Note: the PDK is modified. The flow below ran on IHP SG13G2 with a modified .lib file, in which the cells' delays, pin capacitances and power were randomly rescaled. The results are therefore not those of the original IHP SG13G2. The other PDK files (.lef, .gds, wire RC) are unchanged.

--- src/rtl/sq_dist_accum_sqrt.sv ---
// Sequential Euclidean-distance engine: accumulates sum((a_i-b_i)^2) over a
// vector with a saturating 32-bit sum, then runs a 16-cycle bit-serial
// restoring square root and offers {sum_sq, dist, ovf} on a valid/ready port.
//
// state    | meaning
// ---------+------------------------------------------------------------
// ST_ACCUM | accepting element pairs, summing squared differences
// ST_SQRT  | one root bit per cycle, 16 cycles, input stalled
// ST_OUT   | result offered downstream, held until taken
module sq_dist_accum_sqrt #(
  parameter int ELEM_W  = 9,
  parameter int VEC_LEN = 4
) (
  input  logic              clk,
  input  logic              rst_n,
  input  logic              in_valid,
  output logic              in_ready,
  input  logic [ELEM_W-1:0] in_a,
  input  logic [ELEM_W-1:0] in_b,
  output logic              out_valid,
  input  logic              out_ready,
  output logic [31:0]       out_sum_sq,
  output logic [15:0]       out_dist,
  output logic              out_ovf
);

  localparam int SQ_W  = 2 * ELEM_W + 2;
  // One bit wider than the widest addend so the carry out flags saturation.
  localparam int SUM_W = (SQ_W > 32) ? SQ_W + 1 : 33;
  localparam logic [7:0] LAST_ELEM = 8'(VEC_LEN - 1);
  localparam logic [7:0] LAST_STEP = 8'd15;

  typedef enum logic [1:0] {
    ST_ACCUM,
    ST_SQRT,
    ST_OUT
  } state_e;

  state_e      state_q, state_d;
  logic [7:0]  cnt_q, cnt_d;
  logic [31:0] acc_q, acc_d;
  logic        ovf_q, ovf_d;
  logic [31:0] rad_q, rad_d;
  logic [17:0] rem_q, rem_d;
  logic [15:0] root_q, root_d;
  logic [31:0] out_sum_sq_q, out_sum_sq_d;
  logic [15:0] out_dist_q, out_dist_d;
  logic        out_ovf_q, out_ovf_d;

  logic signed [ELEM_W:0] diff;
  logic [ELEM_W:0]        diff_mag;
  logic [SQ_W-1:0]        sq;
  logic [SUM_W-1:0]       sum_full;
  logic                   sum_sat;
  logic [31:0]            sum_next;

  logic [19:0] rem_sh;
  logic [19:0] trial;
  logic        take;
  logic [17:0] rem_step;
  logic [15:0] root_step;

  // Squared difference of the current operands and the saturating running sum.
  // |d| never reaches 2^ELEM_W, so the magnitude fits in ELEM_W+1 bits.
  always_comb begin
    diff = $signed({in_a[ELEM_W-1], in_a}) - $signed({in_b[ELEM_W-1], in_b});
    if (diff[ELEM_W]) diff_mag = $unsigned(-diff);
    else              diff_mag = $unsigned(diff);
    sq       = SQ_W'(diff_mag) * SQ_W'(diff_mag);
    sum_full = SUM_W'(acc_q) + SUM_W'(sq);
    sum_sat  = |sum_full[SUM_W-1:32];
    sum_next = sum_sat ? 32'hFFFF_FFFF : sum_full[31:0];
  end

  // One restoring square-root step: bring down two radicand bits, try root*4+1.
  // The remainder stays <= 2*root, so it fits in 18 bits between steps.
  always_comb begin
    rem_sh    = {rem_q, rad_q[31:30]};
    trial     = {2'b00, root_q, 2'b01};
    take      = (rem_sh >= trial);
    rem_step  = take ? 18'(rem_sh - trial) : rem_sh[17:0];
    root_step = {root_q[14:0], take};
  end

  // Next-state and handshake logic.
  always_comb begin
    state_d      = state_q;
    cnt_d        = cnt_q;
    acc_d        = acc_q;
    ovf_d        = ovf_q;
    rad_d        = rad_q;
    rem_d        = rem_q;
    root_d       = root_q;
    out_sum_sq_d = out_sum_sq_q;
    out_dist_d   = out_dist_q;
    out_ovf_d    = out_ovf_q;
    in_ready     = 1'b0;
    out_valid    = 1'b0;
    case (state_q)
      ST_ACCUM: begin
        in_ready = 1'b1;
        if (in_valid) begin
          acc_d = sum_next;
          ovf_d = ovf_q | sum_sat;
          if (cnt_q == LAST_ELEM) begin
            cnt_d   = 8'd0;
            rad_d   = sum_next;
            rem_d   = 18'd0;
            root_d  = 16'd0;
            state_d = ST_SQRT;
          end else begin
            cnt_d = cnt_q + 8'd1;
          end
        end
      end
      ST_SQRT: begin
        rad_d  = {rad_q[29:0], 2'b00};
        rem_d  = rem_step;
        root_d = root_step;
        if (cnt_q == LAST_STEP) begin
          cnt_d        = 8'd0;
          out_sum_sq_d = acc_q;
          out_dist_d   = root_step;
          out_ovf_d    = ovf_q;
          state_d      = ST_OUT;
        end else begin
          cnt_d = cnt_q + 8'd1;
        end
      end
      ST_OUT: begin
        out_valid = 1'b1;
        if (out_ready) begin
          acc_d   = 32'd0;
          ovf_d   = 1'b0;
          state_d = ST_ACCUM;
        end
      end
      default: state_d = ST_ACCUM;
    endcase
  end

  // State and datapath registers; reset discards any partial vector or root.
  always_ff @(posedge clk or negedge rst_n) begin
    if (!rst_n) begin
      state_q      <= ST_ACCUM;
      cnt_q        <= 8'd0;
      acc_q        <= 32'd0;
      ovf_q        <= 1'b0;
      rad_q        <= 32'd0;
      rem_q        <= 18'd0;
      root_q       <= 16'd0;
      out_sum_sq_q <= 32'd0;
      out_dist_q   <= 16'd0;
      out_ovf_q    <= 1'b0;
    end else begin
      state_q      <= state_d;
      cnt_q        <= cnt_d;
      acc_q        <= acc_d;
      ovf_q        <= ovf_d;
      rad_q        <= rad_d;
      rem_q        <= rem_d;
      root_q       <= root_d;
      out_sum_sq_q <= out_sum_sq_d;
      out_dist_q   <= out_dist_d;
      out_ovf_q    <= out_ovf_d;
    end
  end

  assign out_sum_sq = out_sum_sq_q;
  assign out_dist   = out_dist_q;
  assign out_ovf    = out_ovf_q;

endmodule

--- config.mk ---
export PLATFORM = ihp-sg13g2
export DESIGN_NAME = sq_dist_accum_sqrt
export DESIGN_NICKNAME = d
export VERILOG_FILES = /design/src/rtl/sq_dist_accum_sqrt.sv
export SDC_FILE = /design/constraint.sdc
export NUM_CORES = 1
export LEC_CHECK = 0
export BUFFER_PORTS_ARGS = -buffer_cell sg13g2_buf_2
export CORE_MARGIN = 20
export CORE_UTILIZATION = 45
export CTS_CLUSTER_SIZE = 7
export DETAILED_ROUTE_END_ITERATION = 6
export GPL_TIMING_DRIVEN = 0
export LIB_FILES = /design/modified/sg13g2_stdcell_typ_1p20V_25C.lib
export PLACE_DENSITY_LB_ADDON = 0.15
export REMOVE_ABC_BUFFERS = 1
export SLEW_MARGIN = 15
export SYNTH_ARGS = -nofsm -noshare
export SYNTH_HDL_FRONTEND = slang
export SYNTH_SLANG_ARGS = --single-unit
--- constraint.sdc ---
create_clock -name clk -period 10.49 [get_ports clk]
set_input_delay 2.098 -clock clk [delete_from_list [all_inputs] [get_ports clk]]
set_output_delay 2.098 -clock clk [all_outputs]
set_load 0.02 [all_outputs]
--- ihp-sg13g2_excerpts/config.mk ---
# Excerpt of ihp-sg13g2/config.mk
# A value set with ?= is a default, which the design's own settings replace.
export DONT_USE_CELLS += \
sg13g2_lgcp_1 \
sg13g2_sighold \
sg13g2_slgcp_1 \
sg13g2_dfrbp_2
export IO_PLACER_V ?= Metal2
export IO_PLACER_H ?= Metal3
export CORE_MARGIN ?= 17.5
export PLACE_DENSITY ?= 0.65
export MIN_ROUTING_LAYER    ?= Metal2
export MAX_ROUTING_LAYER    ?= Metal5
--- ihp-sg13g2_excerpts/tech.lef ---
# Excerpt of ihp-sg13g2/lef/sg13g2_tech.lef
LAYER Metal2
  TYPE ROUTING ;
  DIRECTION VERTICAL ;
  PITCH 0.48 ;
  WIDTH 0.20 ;
END Metal2
LAYER Metal3
  TYPE ROUTING ;
  DIRECTION HORIZONTAL ;
  PITCH 0.42 ;
  WIDTH 0.20 ;
END Metal3
LAYER Metal4
  TYPE ROUTING ;
  DIRECTION VERTICAL ;
  PITCH 0.48 ;
  WIDTH 0.20 ;
END Metal4
LAYER Metal5
  TYPE ROUTING ;
  DIRECTION HORIZONTAL ;
  PITCH 0.42 ;
  WIDTH 0.20 ;
END Metal5
# Excerpt of ihp-sg13g2/lef/sg13g2_stdcell.lef
SITE CoreSite
  CLASS CORE ;
  SIZE 0.48 BY 3.78 ;
END CoreSite
--- ihp-sg13g2_excerpts/setRC.tcl ---
# Excerpt of ihp-sg13g2/setRC.tcl
# Resistance in kohm and capacitance in pF, per um of wire. Final timing uses extracted values instead.
set_layer_rc -layer Metal2 -resistance 2.53519E-03 -capacitance 1.69121E-04
set_layer_rc -layer Metal3 -resistance 1.54329E-03 -capacitance 1.82832E-04
set_layer_rc -layer Metal4 -resistance 6.31424E-04 -capacitance 1.66454E-04
set_layer_rc -layer Metal5 -resistance 6.84051E-04 -capacitance 8.57431E-05
set_wire_rc -signal -resistance 2.07259E-03 -capacitance 1.73072E-04
set_wire_rc -clock -resistance 2.48603E-03 -capacitance 1.44812E-04
--- ihp-sg13g2_excerpts/modified/cells.lib ---
/* Modified .lib (not the original IHP SG13G2 values) */
/* Excerpt of the modified library that the flow read. It holds, for a selection of cell families,
   the type with the most total area after synthesis. Some cells of the worst setup path after
   synthesis are included. Delay tables are given for some arcs of that path, cut to the rows and
   columns near its slews and loads. Where several tables fit an arc's edges, the slowest sets its
   delay; tables that set no delay on this path are left out. Further tables are examples, with
   their first few index points only. Everything else is left out. */
/* /design/modified/sg13g2_stdcell_typ_1p20V_25C.lib (modified) */
library (sg13g2_stdcell_typ_1p20V_25C) {
  delay_model : table_lookup;
  capacitive_load_unit (1,pf);
  leakage_power_unit : "1pW";
  time_unit : "1ns";
  voltage_unit : "1V";
  input_threshold_pct_fall : 50;
  input_threshold_pct_rise : 50;
  nom_voltage : 1.2;
  output_threshold_pct_fall : 50;
  output_threshold_pct_rise : 50;
  slew_lower_threshold_pct_fall : 20;
  slew_lower_threshold_pct_rise : 20;
  slew_upper_threshold_pct_fall : 80;
  slew_upper_threshold_pct_rise : 80;
  power_lut_template (POWER_7x7ds1) {
    variable_1 : input_transition_time;
    variable_2 : total_output_net_capacitance;
  }
  lu_table_template (TIMING_DELAY_7x7ds1) {
    variable_1 : input_net_transition;
    variable_2 : total_output_net_capacitance;
  }
  power_lut_template (passive_POWER_7x1ds1) {
    variable_1 : input_transition_time;
  }
  cell (sg13g2_a21oi_1) {
    area : 9.072;
    cell_leakage_power : 171.716;
    pin (Y) {
      direction : "output";
      function : "!((A1*A2)+B1)";
    }
    pin (A1) {
      direction : "input";
      capacitance : 0.00325503;
      rise_capacitance : 0.00322479;
      fall_capacitance : 0.00328527;
    }
    pin (A2) {
      direction : "input";
      capacitance : 0.00329345;
      rise_capacitance : 0.00334349;
      fall_capacitance : 0.00324341;
    }
    pin (B1) {
      direction : "input";
      capacitance : 0.00310855;
      rise_capacitance : 0.0031847;
      fall_capacitance : 0.00303241;
    }
  }
  cell (sg13g2_a22oi_1) {
    area : 10.8486;
    pin (Y) {
      direction : "output";
      function : "!((A1*A2)+(B1*B2))";
      timing () {
        related_pin : "A2";
        timing_sense : negative_unate;
        timing_type : combinational;
        when : "(A1 * B1)";
        cell_fall (TIMING_DELAY_7x7ds1) {
          index_1 ("0.174, 0.3294");
          index_2 ("0.001, 0.0234");
          values ( \
            "0.0921716, 0.19841", \
            "0.119465, 0.248639" \
          );
        }
      }
    }
    pin (A1) {
      direction : "input";
      capacitance : 0.0033519;
      rise_capacitance : 0.00332702;
      fall_capacitance : 0.00337678;
    }
    pin (A2) {
      direction : "input";
      capacitance : 0.00334335;
      rise_capacitance : 0.00339882;
      fall_capacitance : 0.00328788;
    }
    pin (B1) {
      direction : "input";
      capacitance : 0.0032809;
      rise_capacitance : 0.00342905;
      fall_capacitance : 0.00313276;
    }
    pin (B2) {
      direction : "input";
      capacitance : 0.00325662;
      rise_capacitance : 0.00332509;
      fall_capacitance : 0.00318816;
    }
  }
  cell (sg13g2_and2_1) {
    area : 9.072;
    cell_leakage_power : 158.251;
    pin (X) {
      direction : "output";
      function : "(A*B)";
      timing () {
        related_pin : "A";
        timing_sense : positive_unate;
        timing_type : combinational;
        cell_rise (TIMING_DELAY_7x7ds1) {
          index_1 ("0.0186, 0.0966");
          index_2 ("0.001, 0.0234, 0.039");
          values ( \
            "0.053038, 0.108066, 0.143028", \
            "0.0787898, 0.134596, 0.169498" \
          );
        }
      }
    }
    pin (A) {
      direction : "input";
      capacitance : 0.00335618;
      rise_capacitance : 0.00335857;
      fall_capacitance : 0.00335378;
    }
    pin (B) {
      direction : "input";
      capacitance : 0.00334768;
      rise_capacitance : 0.00341814;
      fall_capacitance : 0.00327722;
    }
  }
  cell (sg13g2_buf_1) {
    area : 7.2576;
    cell_leakage_power : 206.293;
    pin (X) {
      direction : "output";
      function : "A";
    }
    pin (A) {
      direction : "input";
      capacitance : 0.00228602;
      rise_capacitance : 0.00231566;
      fall_capacitance : 0.00225639;
    }
  }
  cell (sg13g2_buf_8) {
    area : 23.5872;
    pin (X) {
      direction : "output";
      function : "A";
      timing () {
        related_pin : "A";
        timing_sense : positive_unate;
        timing_type : combinational;
        cell_rise (TIMING_DELAY_7x7ds1) {
          index_1 ("0.0186, 0.0966, 0.174");
          index_2 ("0.001, 0.1872");
          values ( \
            "0.0402267, 0.0926719", \
            "0.0674485, 0.12074", \
            "0.0851587, 0.139864" \
          );
        }
      }
    }
    pin (A) {
      direction : "input";
      capacitance : 0.00865144;
      rise_capacitance : 0.00879594;
      fall_capacitance : 0.00850695;
    }
  }
  cell (sg13g2_dfrbpq_1) {
    area : 48.9888;
    cell_leakage_power : 530.937;
    pin (Q) {
      direction : "output";
      function : "IQ";
      timing () {
        related_pin : "CLK";
        timing_sense : non_unate;
        timing_type : rising_edge;
        cell_rise (TIMING_DELAY_7x7ds1) {
          index_1 ("0.0186, 0.0966");
          index_2 ("0.001, 0.0234");
          values ( \
            "0.117234, 0.166167", \
            "0.145412, 0.194776" \
          );
        }
      }
    }
    pin (CLK) {
      direction : "input";
      capacitance : 0.00296356;
      rise_capacitance : 0.0031772;
      fall_capacitance : 0.0027143;
      internal_power () {
        rise_power (passive_POWER_7x1ds1) {
          index_1 ("0.0186, 0.0966");
          values ( \
            "0.0132562, 0.0127926" \
          );
        }
      }
    }
    pin (D) {
      direction : "input";
      capacitance : 0.00151899;
      rise_capacitance : 0.0015082;
      fall_capacitance : 0.0015298;
    }
    pin (RESET_B) {
      direction : "input";
      capacitance : 0.00544273;
      rise_capacitance : 0.00545335;
      fall_capacitance : 0.00543387;
    }
    ff (IQ,IQN) {
      clear : "RESET_B'";
      clocked_on : "CLK";
      next_state : "D";
    }
  }
  cell (sg13g2_inv_1) {
    area : 5.4432;
    cell_leakage_power : 110.256;
    pin (Y) {
      direction : "output";
      function : "!(A)";
      timing () {
        related_pin : "A";
        timing_sense : negative_unate;
        timing_type : combinational;
        cell_fall (TIMING_DELAY_7x7ds1) {
          index_1 ("0.0966, 0.174");
          index_2 ("0.001, 0.0234");
          values ( \
            "0.0444463, 0.131992", \
            "0.0564556, 0.170122" \
          );
        }
      }
    }
    pin (A) {
      direction : "input";
      capacitance : 0.00395708;
      rise_capacitance : 0.0040285;
      fall_capacitance : 0.00388568;
    }
  }
  cell (sg13g2_mux2_1) {
    area : 18.144;
    cell_leakage_power : 418.776;
    pin (X) {
      direction : "output";
      function : "(!S*A0)+(S*A1)";
      timing () {
        related_pin : "A0";
        timing_sense : positive_unate;
        timing_type : combinational;
        cell_rise (TIMING_DELAY_7x7ds1) {
          index_1 ("0.0186, 0.0966, 0.174");
          index_2 ("0.001, 0.0234");
          values ( \
            "0.0847611, 0.160528", \
            "0.122863, 0.198986", \
            "0.14879, 0.225872" \
          );
        }
      }
    }
    pin (A0) {
      direction : "input";
      capacitance : 0.00342008;
      rise_capacitance : 0.0034723;
      fall_capacitance : 0.00336784;
    }
    pin (A1) {
      direction : "input";
      capacitance : 0.00354807;
      rise_capacitance : 0.00360009;
      fall_capacitance : 0.00349605;
    }
    pin (S) {
      direction : "input";
      capacitance : 0.00621188;
      rise_capacitance : 0.00626881;
      fall_capacitance : 0.00615496;
    }
  }
  cell (sg13g2_nand2_1) {
    area : 7.2576;
    cell_leakage_power : 150.304;
    pin (Y) {
      direction : "output";
      function : "!(A*B)";
    }
    pin (A) {
      direction : "input";
      capacitance : 0.00366513;
      rise_capacitance : 0.0037181;
      fall_capacitance : 0.00361216;
    }
    pin (B) {
      direction : "input";
      capacitance : 0.00378221;
      rise_capacitance : 0.00393196;
      fall_capacitance : 0.00363245;
    }
  }
  cell (sg13g2_nand3_1) {
    area : 9.072;
    pin (Y) {
      direction : "output";
      function : "!(A*B*C)";
      timing () {
        related_pin : "C";
        timing_sense : negative_unate;
        timing_type : combinational;
        cell_rise (TIMING_DELAY_7x7ds1) {
          index_1 ("0.0186, 0.0966");
          index_2 ("0.001, 0.0234");
          values ( \
            "0.0307589, 0.0939762", \
            "0.0605185, 0.1368" \
          );
        }
      }
    }
    pin (A) {
      direction : "input";
      capacitance : 0.00365731;
      rise_capacitance : 0.00370299;
      fall_capacitance : 0.00361163;
    }
    pin (B) {
      direction : "input";
      capacitance : 0.00382205;
      rise_capacitance : 0.00395594;
      fall_capacitance : 0.00368817;
    }
    pin (C) {
      direction : "input";
      capacitance : 0.00378355;
      rise_capacitance : 0.00393732;
      fall_capacitance : 0.00362977;
    }
  }
  cell (sg13g2_nor2_1) {
    area : 7.2576;
    cell_leakage_power : 135.995;
    pin (Y) {
      direction : "output";
      function : "!(A+B)";
    }
    pin (A) {
      direction : "input";
      capacitance : 0.00370963;
      rise_capacitance : 0.00367486;
      fall_capacitance : 0.0037444;
    }
    pin (B) {
      direction : "input";
      capacitance : 0.00356125;
      rise_capacitance : 0.00365118;
      fall_capacitance : 0.00347131;
    }
  }
  cell (sg13g2_nor2_2) {
    area : 10.8864;
    pin (Y) {
      direction : "output";
      function : "!(A+B)";
      timing () {
        related_pin : "A";
        timing_sense : negative_unate;
        timing_type : combinational;
        cell_fall (TIMING_DELAY_7x7ds1) {
          index_1 ("0.0186, 0.0966");
          index_2 ("0.001, 0.0234");
          values ( \
            "0.0288467, 0.0619966", \
            "0.0596457, 0.112199" \
          );
        }
      }
    }
    pin (A) {
      direction : "input";
      capacitance : 0.00708005;
      rise_capacitance : 0.00702427;
      fall_capacitance : 0.00713583;
    }
    pin (B) {
      direction : "input";
      capacitance : 0.00683727;
      rise_capacitance : 0.00701637;
      fall_capacitance : 0.00665816;
    }
  }
  cell (sg13g2_o21ai_1) {
    area : 9.072;
    cell_leakage_power : 197.558;
    pin (Y) {
      direction : "output";
      function : "!((A1+A2)*B1)";
      timing () {
        related_pin : "A2";
        timing_sense : negative_unate;
        timing_type : combinational;
        cell_fall (TIMING_DELAY_7x7ds1) {
          index_1 ("0.0186, 0.0966");
          index_2 ("0.001, 0.0234, 0.039");
          values ( \
            "0.0346037, 0.117632, 0.174117", \
            "0.0550577, 0.148492, 0.205706" \
          );
        }
      }
      internal_power () {
        related_pin : "B1";
        rise_power (POWER_7x7ds1) {
          index_1 ("0.0186, 0.0966, 0.174");
          index_2 ("0.001, 0.0234");
          values ( \
            "0.00258921, 0.00337439", \
            "0.00235473, 0.00301353", \
            "0.00258143, 0.00279237" \
          );
        }
      }
    }
    pin (A1) {
      direction : "input";
      capacitance : 0.00438302;
      rise_capacitance : 0.00450343;
      fall_capacitance : 0.0042626;
    }
    pin (A2) {
      direction : "input";
      capacitance : 0.00434278;
      rise_capacitance : 0.0045858;
      fall_capacitance : 0.00409976;
    }
    pin (B1) {
      direction : "input";
      capacitance : 0.00417252;
      rise_capacitance : 0.00428951;
      fall_capacitance : 0.00405553;
    }
  }
  cell (sg13g2_or3_1) {
    area : 12.7008;
    cell_leakage_power : 112.169;
    pin (X) {
      direction : "output";
      function : "(A+B+C)";
      timing () {
        related_pin : "A";
        timing_sense : positive_unate;
        timing_type : combinational;
        cell_rise (TIMING_DELAY_7x7ds1) {
          index_1 ("0.0186, 0.0966");
          index_2 ("0.001, 0.0234");
          values ( \
            "0.0716576, 0.146739", \
            "0.117041, 0.192559" \
          );
        }
      }
    }
    pin (A) {
      direction : "input";
      capacitance : 0.00282771;
      rise_capacitance : 0.00283924;
      fall_capacitance : 0.00281619;
    }
    pin (B) {
      direction : "input";
      capacitance : 0.00275512;
      rise_capacitance : 0.00279517;
      fall_capacitance : 0.00271506;
    }
    pin (C) {
      direction : "input";
      capacitance : 0.00261936;
      rise_capacitance : 0.00272434;
      fall_capacitance : 0.00251439;
    }
  }
  cell (sg13g2_xnor2_1) {
    area : 14.5152;
    cell_leakage_power : 301.889;
    pin (Y) {
      direction : "output";
      function : "!(A^B)";
      timing () {
        related_pin : "A";
        timing_sense : non_unate;
        timing_type : combinational;
        cell_rise (TIMING_DELAY_7x7ds1) {
          index_1 ("0.0186, 0.0966, 0.174");
          index_2 ("0.001, 0.0234");
          values ( \
            "0.0489565, 0.167773", \
            "0.073744, 0.196725", \
            "0.0891425, 0.22173" \
          );
        }
      }
      internal_power () {
        related_pin : "B";
        rise_power (POWER_7x7ds1) {
          index_1 ("0.0186, 0.0966");
          index_2 ("0.001, 0.0234");
          values ( \
            "0.00652282, 0.00649571", \
            "0.00624633, 0.0063756" \
          );
        }
      }
    }
    pin (A) {
      direction : "input";
      capacitance : 0.00742076;
      rise_capacitance : 0.00746457;
      fall_capacitance : 0.00737695;
    }
    pin (B) {
      direction : "input";
      capacitance : 0.00671657;
      rise_capacitance : 0.00674469;
      fall_capacitance : 0.00668845;
    }
  }
}
(results with the modified .lib)
Use of the excerpt's cells after synthesis:

Instances and area
* dfrbpq_1: number 158, area 7740.2 um^2
* o21ai_1: number 229, area 2077.5 um^2
* xnor2_1: number 99, area 1437.0 um^2
* nand2_1: number 183, area 1328.1 um^2
* buf_1: number 173, area 1255.6 um^2
* a21oi_1: number 122, area 1106.8 um^2
* a22oi_1: number 84, area 911.3 um^2
* mux2_1: number 47, area 852.8 um^2
* nor2_1: number 111, area 805.6 um^2
* nand3_1: number 64, area 580.6 um^2
* and2_1: number 48, area 435.5 um^2
* inv_1: number 70, area 381.0 um^2
* or3_1: number 19, area 241.3 um^2
* buf_8: number 10, area 235.9 um^2
* nor2_2: number 18, area 196.0 um^2
* other types (26): number 455, area 5379.7 um^2
* total: number 1890, area 24964.8 um^2

Slew, load and delay along the worst setup path after synthesis:

OpenSTA, ideal clock, no wires.

* kind: input-to-reg
* input arrival: 2.0980 ns

Arc by arc
* buf_8: pins A -> X, transitions rise -> rise, input slew 0.0000 ns, fanout 7, output load 0.0308 pF, cell delay 0.0421 ns
* nor2b_2: pins B_N -> Y, transitions rise -> rise, input slew 0.0201 ns, fanout 1, output load 0.0088 pF, cell delay 0.1249 ns
* buf_8: pins A -> X, transitions rise -> rise, input slew 0.0708 ns, fanout 10, output load 0.0440 pF, cell delay 0.0707 ns
* a21o_1: pins A1 -> X, transitions rise -> rise, input slew 0.0268 ns, fanout 1, output load 0.0039 pF, cell delay 0.0871 ns
* buf_4: pins A -> X, transitions rise -> rise, input slew 0.0300 ns, fanout 5, output load 0.0213 pF, cell delay 0.0674 ns
* a21o_2: pins A2 -> X, transitions rise -> rise, input slew 0.0280 ns, fanout 1, output load 0.0088 pF, cell delay 0.0998 ns
* buf_8: pins A -> X, transitions rise -> rise, input slew 0.0345 ns, fanout 7, output load 0.0259 pF, cell delay 0.0528 ns
* a221oi_1: pins A2 -> Y, transitions rise -> fall, input slew 0.0195 ns, fanout 2, output load 0.0099 pF, cell delay 0.0888 ns
* nor4_2: pins A -> Y, transitions fall -> rise, input slew 0.0983 ns, fanout 5, output load 0.0173 pF, cell delay 0.2869 ns
* a22oi_1: pins A2 -> Y, transitions rise -> fall, input slew 0.2531 ns, fanout 1, output load 0.0036 pF, cell delay 0.1196 ns
* buf_4: pins A -> X, transitions fall -> fall, input slew 0.0708 ns, fanout 4, output load 0.0150 pF, cell delay 0.0700 ns
* o21ai_1: pins A1 -> Y, transitions fall -> rise, input slew 0.0204 ns, fanout 2, output load 0.0071 pF, cell delay 0.0969 ns
* (+13 left out)
* a221oi_1: pins B2 -> Y, transitions fall -> rise, input slew 0.0431 ns, fanout 1, output load 0.0039 pF, cell delay 0.1323 ns
* buf_4: pins A -> X, transitions rise -> rise, input slew 0.1108 ns, fanout 5, output load 0.0222 pF, cell delay 0.0977 ns
* o21ai_1: pins A2 -> Y, transitions rise -> fall, input slew 0.0308 ns, fanout 3, output load 0.0100 pF, cell delay 0.0717 ns
* a21o_2: pins A2 -> X, transitions fall -> fall, input slew 0.0708 ns, fanout 1, output load 0.0085 pF, cell delay 0.1486 ns
* buf_8: pins A -> X, transitions fall -> fall, input slew 0.0364 ns, fanout 7, output load 0.0244 pF, cell delay 0.0574 ns
* nand3_1: pins C -> Y, transitions fall -> rise, input slew 0.0182 ns, fanout 1, output load 0.0039 pF, cell delay 0.0388 ns
* buf_4: pins A -> X, transitions rise -> rise, input slew 0.0397 ns, fanout 10, output load 0.0498 pF, cell delay 0.0880 ns
* nor2_2: pins A -> Y, transitions rise -> fall, input slew 0.0475 ns, fanout 1, output load 0.0036 pF, cell delay 0.0449 ns
* buf_4: pins A -> X, transitions fall -> fall, input slew 0.0296 ns, fanout 6, output load 0.0378 pF, cell delay 0.0672 ns
* buf_8: pins A -> X, transitions fall -> fall, input slew 0.0313 ns, fanout 10, output load 0.0365 pF, cell delay 0.0588 ns
* a221oi_1: pins A2 -> Y, transitions fall -> rise, input slew 0.0213 ns, fanout 1, output load 0.0040 pF, cell delay 0.1364 ns
* inv_1: pins A -> Y, transitions rise -> fall, input slew 0.1132 ns, fanout 1, output load 0.0015 pF, cell delay 0.0492 ns

* data arrival time: 5.8402 ns
* data required time: 10.3983 ns
* slack: 4.5582 ns

(results with the modified .lib)
==> results.toml <==
[run_status]
outcome = "complete, but fails checks"
violations = "fanout limit"

[sta]
fmax_mhz = 128.3
worst_slew_pin_slew_ps = 566.7
period_minus_slack_ps = 7797
fin_crit_sh_pct = 74.33
fin_tns_setup_ps = 0
fin_skew_ps = 7.326
fin_hold_ws_ps = 218.5
setup_viol = 0
hold_violations = 0
drv_fanout = 1
maxSlewViolCount = 0
max-slew-margin-rel_pct = 77.40
rsz0062_at_grt = "false"
setup_ws_ps = 2693

[grt]
grt_pass1_wl_mm = 86.70
grt_max_degree = 17
grt_pass1_vias = 13220
grt_use_total_pct = 9.378
grt-ovfl-total = 0
grt_antenna_before_repair = 0

[cts]
cts.sinks = 158
postCtsHoldBufs = 0
path_clk_slew_ps = 20
postCtsSetupRepairBufs = 0
cts_tree = "done"
cts_resized = 0
cts_made_buffers = 49
clockRootBuffer = "buf_8"
htreeDepth = 5
clk_latency_ps = 260
clockBufferDepth = 3

[layout]
drive_above_1_share_pct = 8.804
layout.nets = 1953
final_cell_mix = "229 x o21ai_1, 183 x nand2_1, 164 x buf_1"
layout_commonest_cell = "o21ai_1"
fin_util_pct = 48.18
syn_to_final_growth_pct = 4.658
diodes = 0

[synth]
ys_seq_area_share_pct = 31.00
synth_area_per_cell_um2 = 13.21
synth.distinct_cells = 41
syn_inst = 1890
ys_warn_count = 1
synth_flop_cell = "dfrbpq_1"
netlist_area_um2 = 24970
synth-seq-cells = 158

[placement]
hpwl_mm = 43.41
gp_congestion = 0.4878
io_buffers = 72
place_ws_ps = 2510

[setup_path]
crit_type = "in2reg"
cp-startpoint = "in_b[0]"
cp-start-kind = "input port"
cp_max_fo = 8
cpMaxStageDelayCell = "a221oi_1"
cp-end-kind = "flip-flop"
required_ps = 10650
reg2regPathDepth = 26
arrival_ps = 7960
rrSetupSlack_ps = 6360
crit_top_cell = "buf_1"
critPathMaxStageDelay_ps = 350
r2r_start = "acc_q[0]$_DFFE_PN0P_"

[floorplan]
nWellTaps = 0
dieArea_um2 = 75930
ios = 73
rows = 61
start_util_pct = 46.04
die_y_um = 275.6
core_um2 = 54230
die-width_um = 275.6

[routing]
num_vias = 13460
dr.pass1.iters = 5
dr.first_iter.drc_count = 811
antenna_left = 0
drt-vias-per-instance = 6.969
drc = 0
wirelength_mm = 55.39
detail_route.wl_per_cell_um = 28.68

[hold_path]
worstHoldPathCells = 1
min_from = "cnt_q[7]$_DFFE_PN0P_"
hp-class = "reg2reg"

[run]
cap_violations = 0

[power]
ir_drop_uv = 2900
leakagePower_nw = 3202
p_per_area_nw_per_um2 = 169.7
total_power_mw = 4.436
metrics by stage:
step,instances,instance area [um2]
3_5_place_dp,1880,24610
2_1_floorplan,1644,22770
4_1_cts,1931,26130
3_3_place_gp,1716,23420
6_report,1931,26130
5_1_grt,1931,26130
synthesized netlist by cell type, drive strengths merged (26+ instances only):
library cell | count | share of area, %
buf | 246 | 8.8
o21ai | 229 | 8.3
nand2 | 187 | 5.5
dfrbpq | 158 | 31
nor2 | 129 | 4.0
a21oi | 127 | 4.7
xnor2 | 99 | 5.8
a22oi | 84 | 3.7
inv | 71 | 1.6
nand3 | 64 | 2.3
nor3 | 55 | 2.2
a221oi | 51 | 3.0
and2 | 48 | 1.7
mux2 | 47 | 3.4
a21o | 44 | 2.3
nand2b | 41 | 1.5
xor2 | 35 | 2.0
nor2b | 34 | 1.3
nand4 | 26 | 1.1
final cells by class:
class,instances,area (um2)
clock buffer,51,1522
timing repair buffer,236,1843
inverter,71,388.3
multi-input combinational,1415,14640
sequential,158,7740
fill,3292,28100
registers in the layout (all words and copies together), names as in the netlist:
| signal | count |
|---|---|
| out_sum_sq | 32 |
| out_dist | 16 |
| state_q | 2 |
| out_ovf | 1 |
| acc_q | 32 |
| root_q | 16 |
| cnt_q | 8 |
| rad_q | 32 |
| rem_q | 18 |
| ovf_q | 1 |
kinds of logic after synthesis:
| group | Yosys count | synth area share [%] |
|---|---|---|
| and+or+nand+nor | 699 | 25.50 |
| AOI/OAI and AO/OA | 535 | 21.91 |
| buffers and inverters | 317 | 10.38 |
| DFF | 158 | 31.00 |
| xor gates and xnor gates | 134 | 7.791 |
| muxes | 47 | 3.416 |
path summary, 6_finish.rpt:
path	endpoint
worst max-delay path	acc_q[18]$_DFFE_PN0P_
worst min-delay path	cnt_q[7]$_DFFE_PN0P_
worst max register to register	rad_q[12]$_DFFE_PN0P_
worst min register to register	cnt_q[7]$_DFFE_PN0P_
max in group asynchronous	rem_q[9]$_DFFE_PN0P_
min in group asynchronous	ovf_q$_DFFE_PN0P_
routing by layer:
layer   global-route usage [%]  wire length (um)  up-vias
Metal1                       -                 -     6744
Metal2                   22.90             28330     6302
Metal3                   15.07             24630      412
Metal4                  0.3831              2427        0
Metal5                       0                 0        -
power by group:
| part | internal (mW) | switching, mW |
|---|---|---|
| sequential | 1.35 | 0.139 |
| clock | 0.659 | 0.216 |
| combinational | 0.789 | 1.28 |
worst max-delay path, delay by kind of cell:
family / cells / cell delay, ps
and+or+nand+nor: 8 / 1240
AOI/OAI and AO/OA: 14 / 2650
muxes: 1 / 250
buffers and inverters: 13 / 1720
Power figures use the tool's default switching activity.
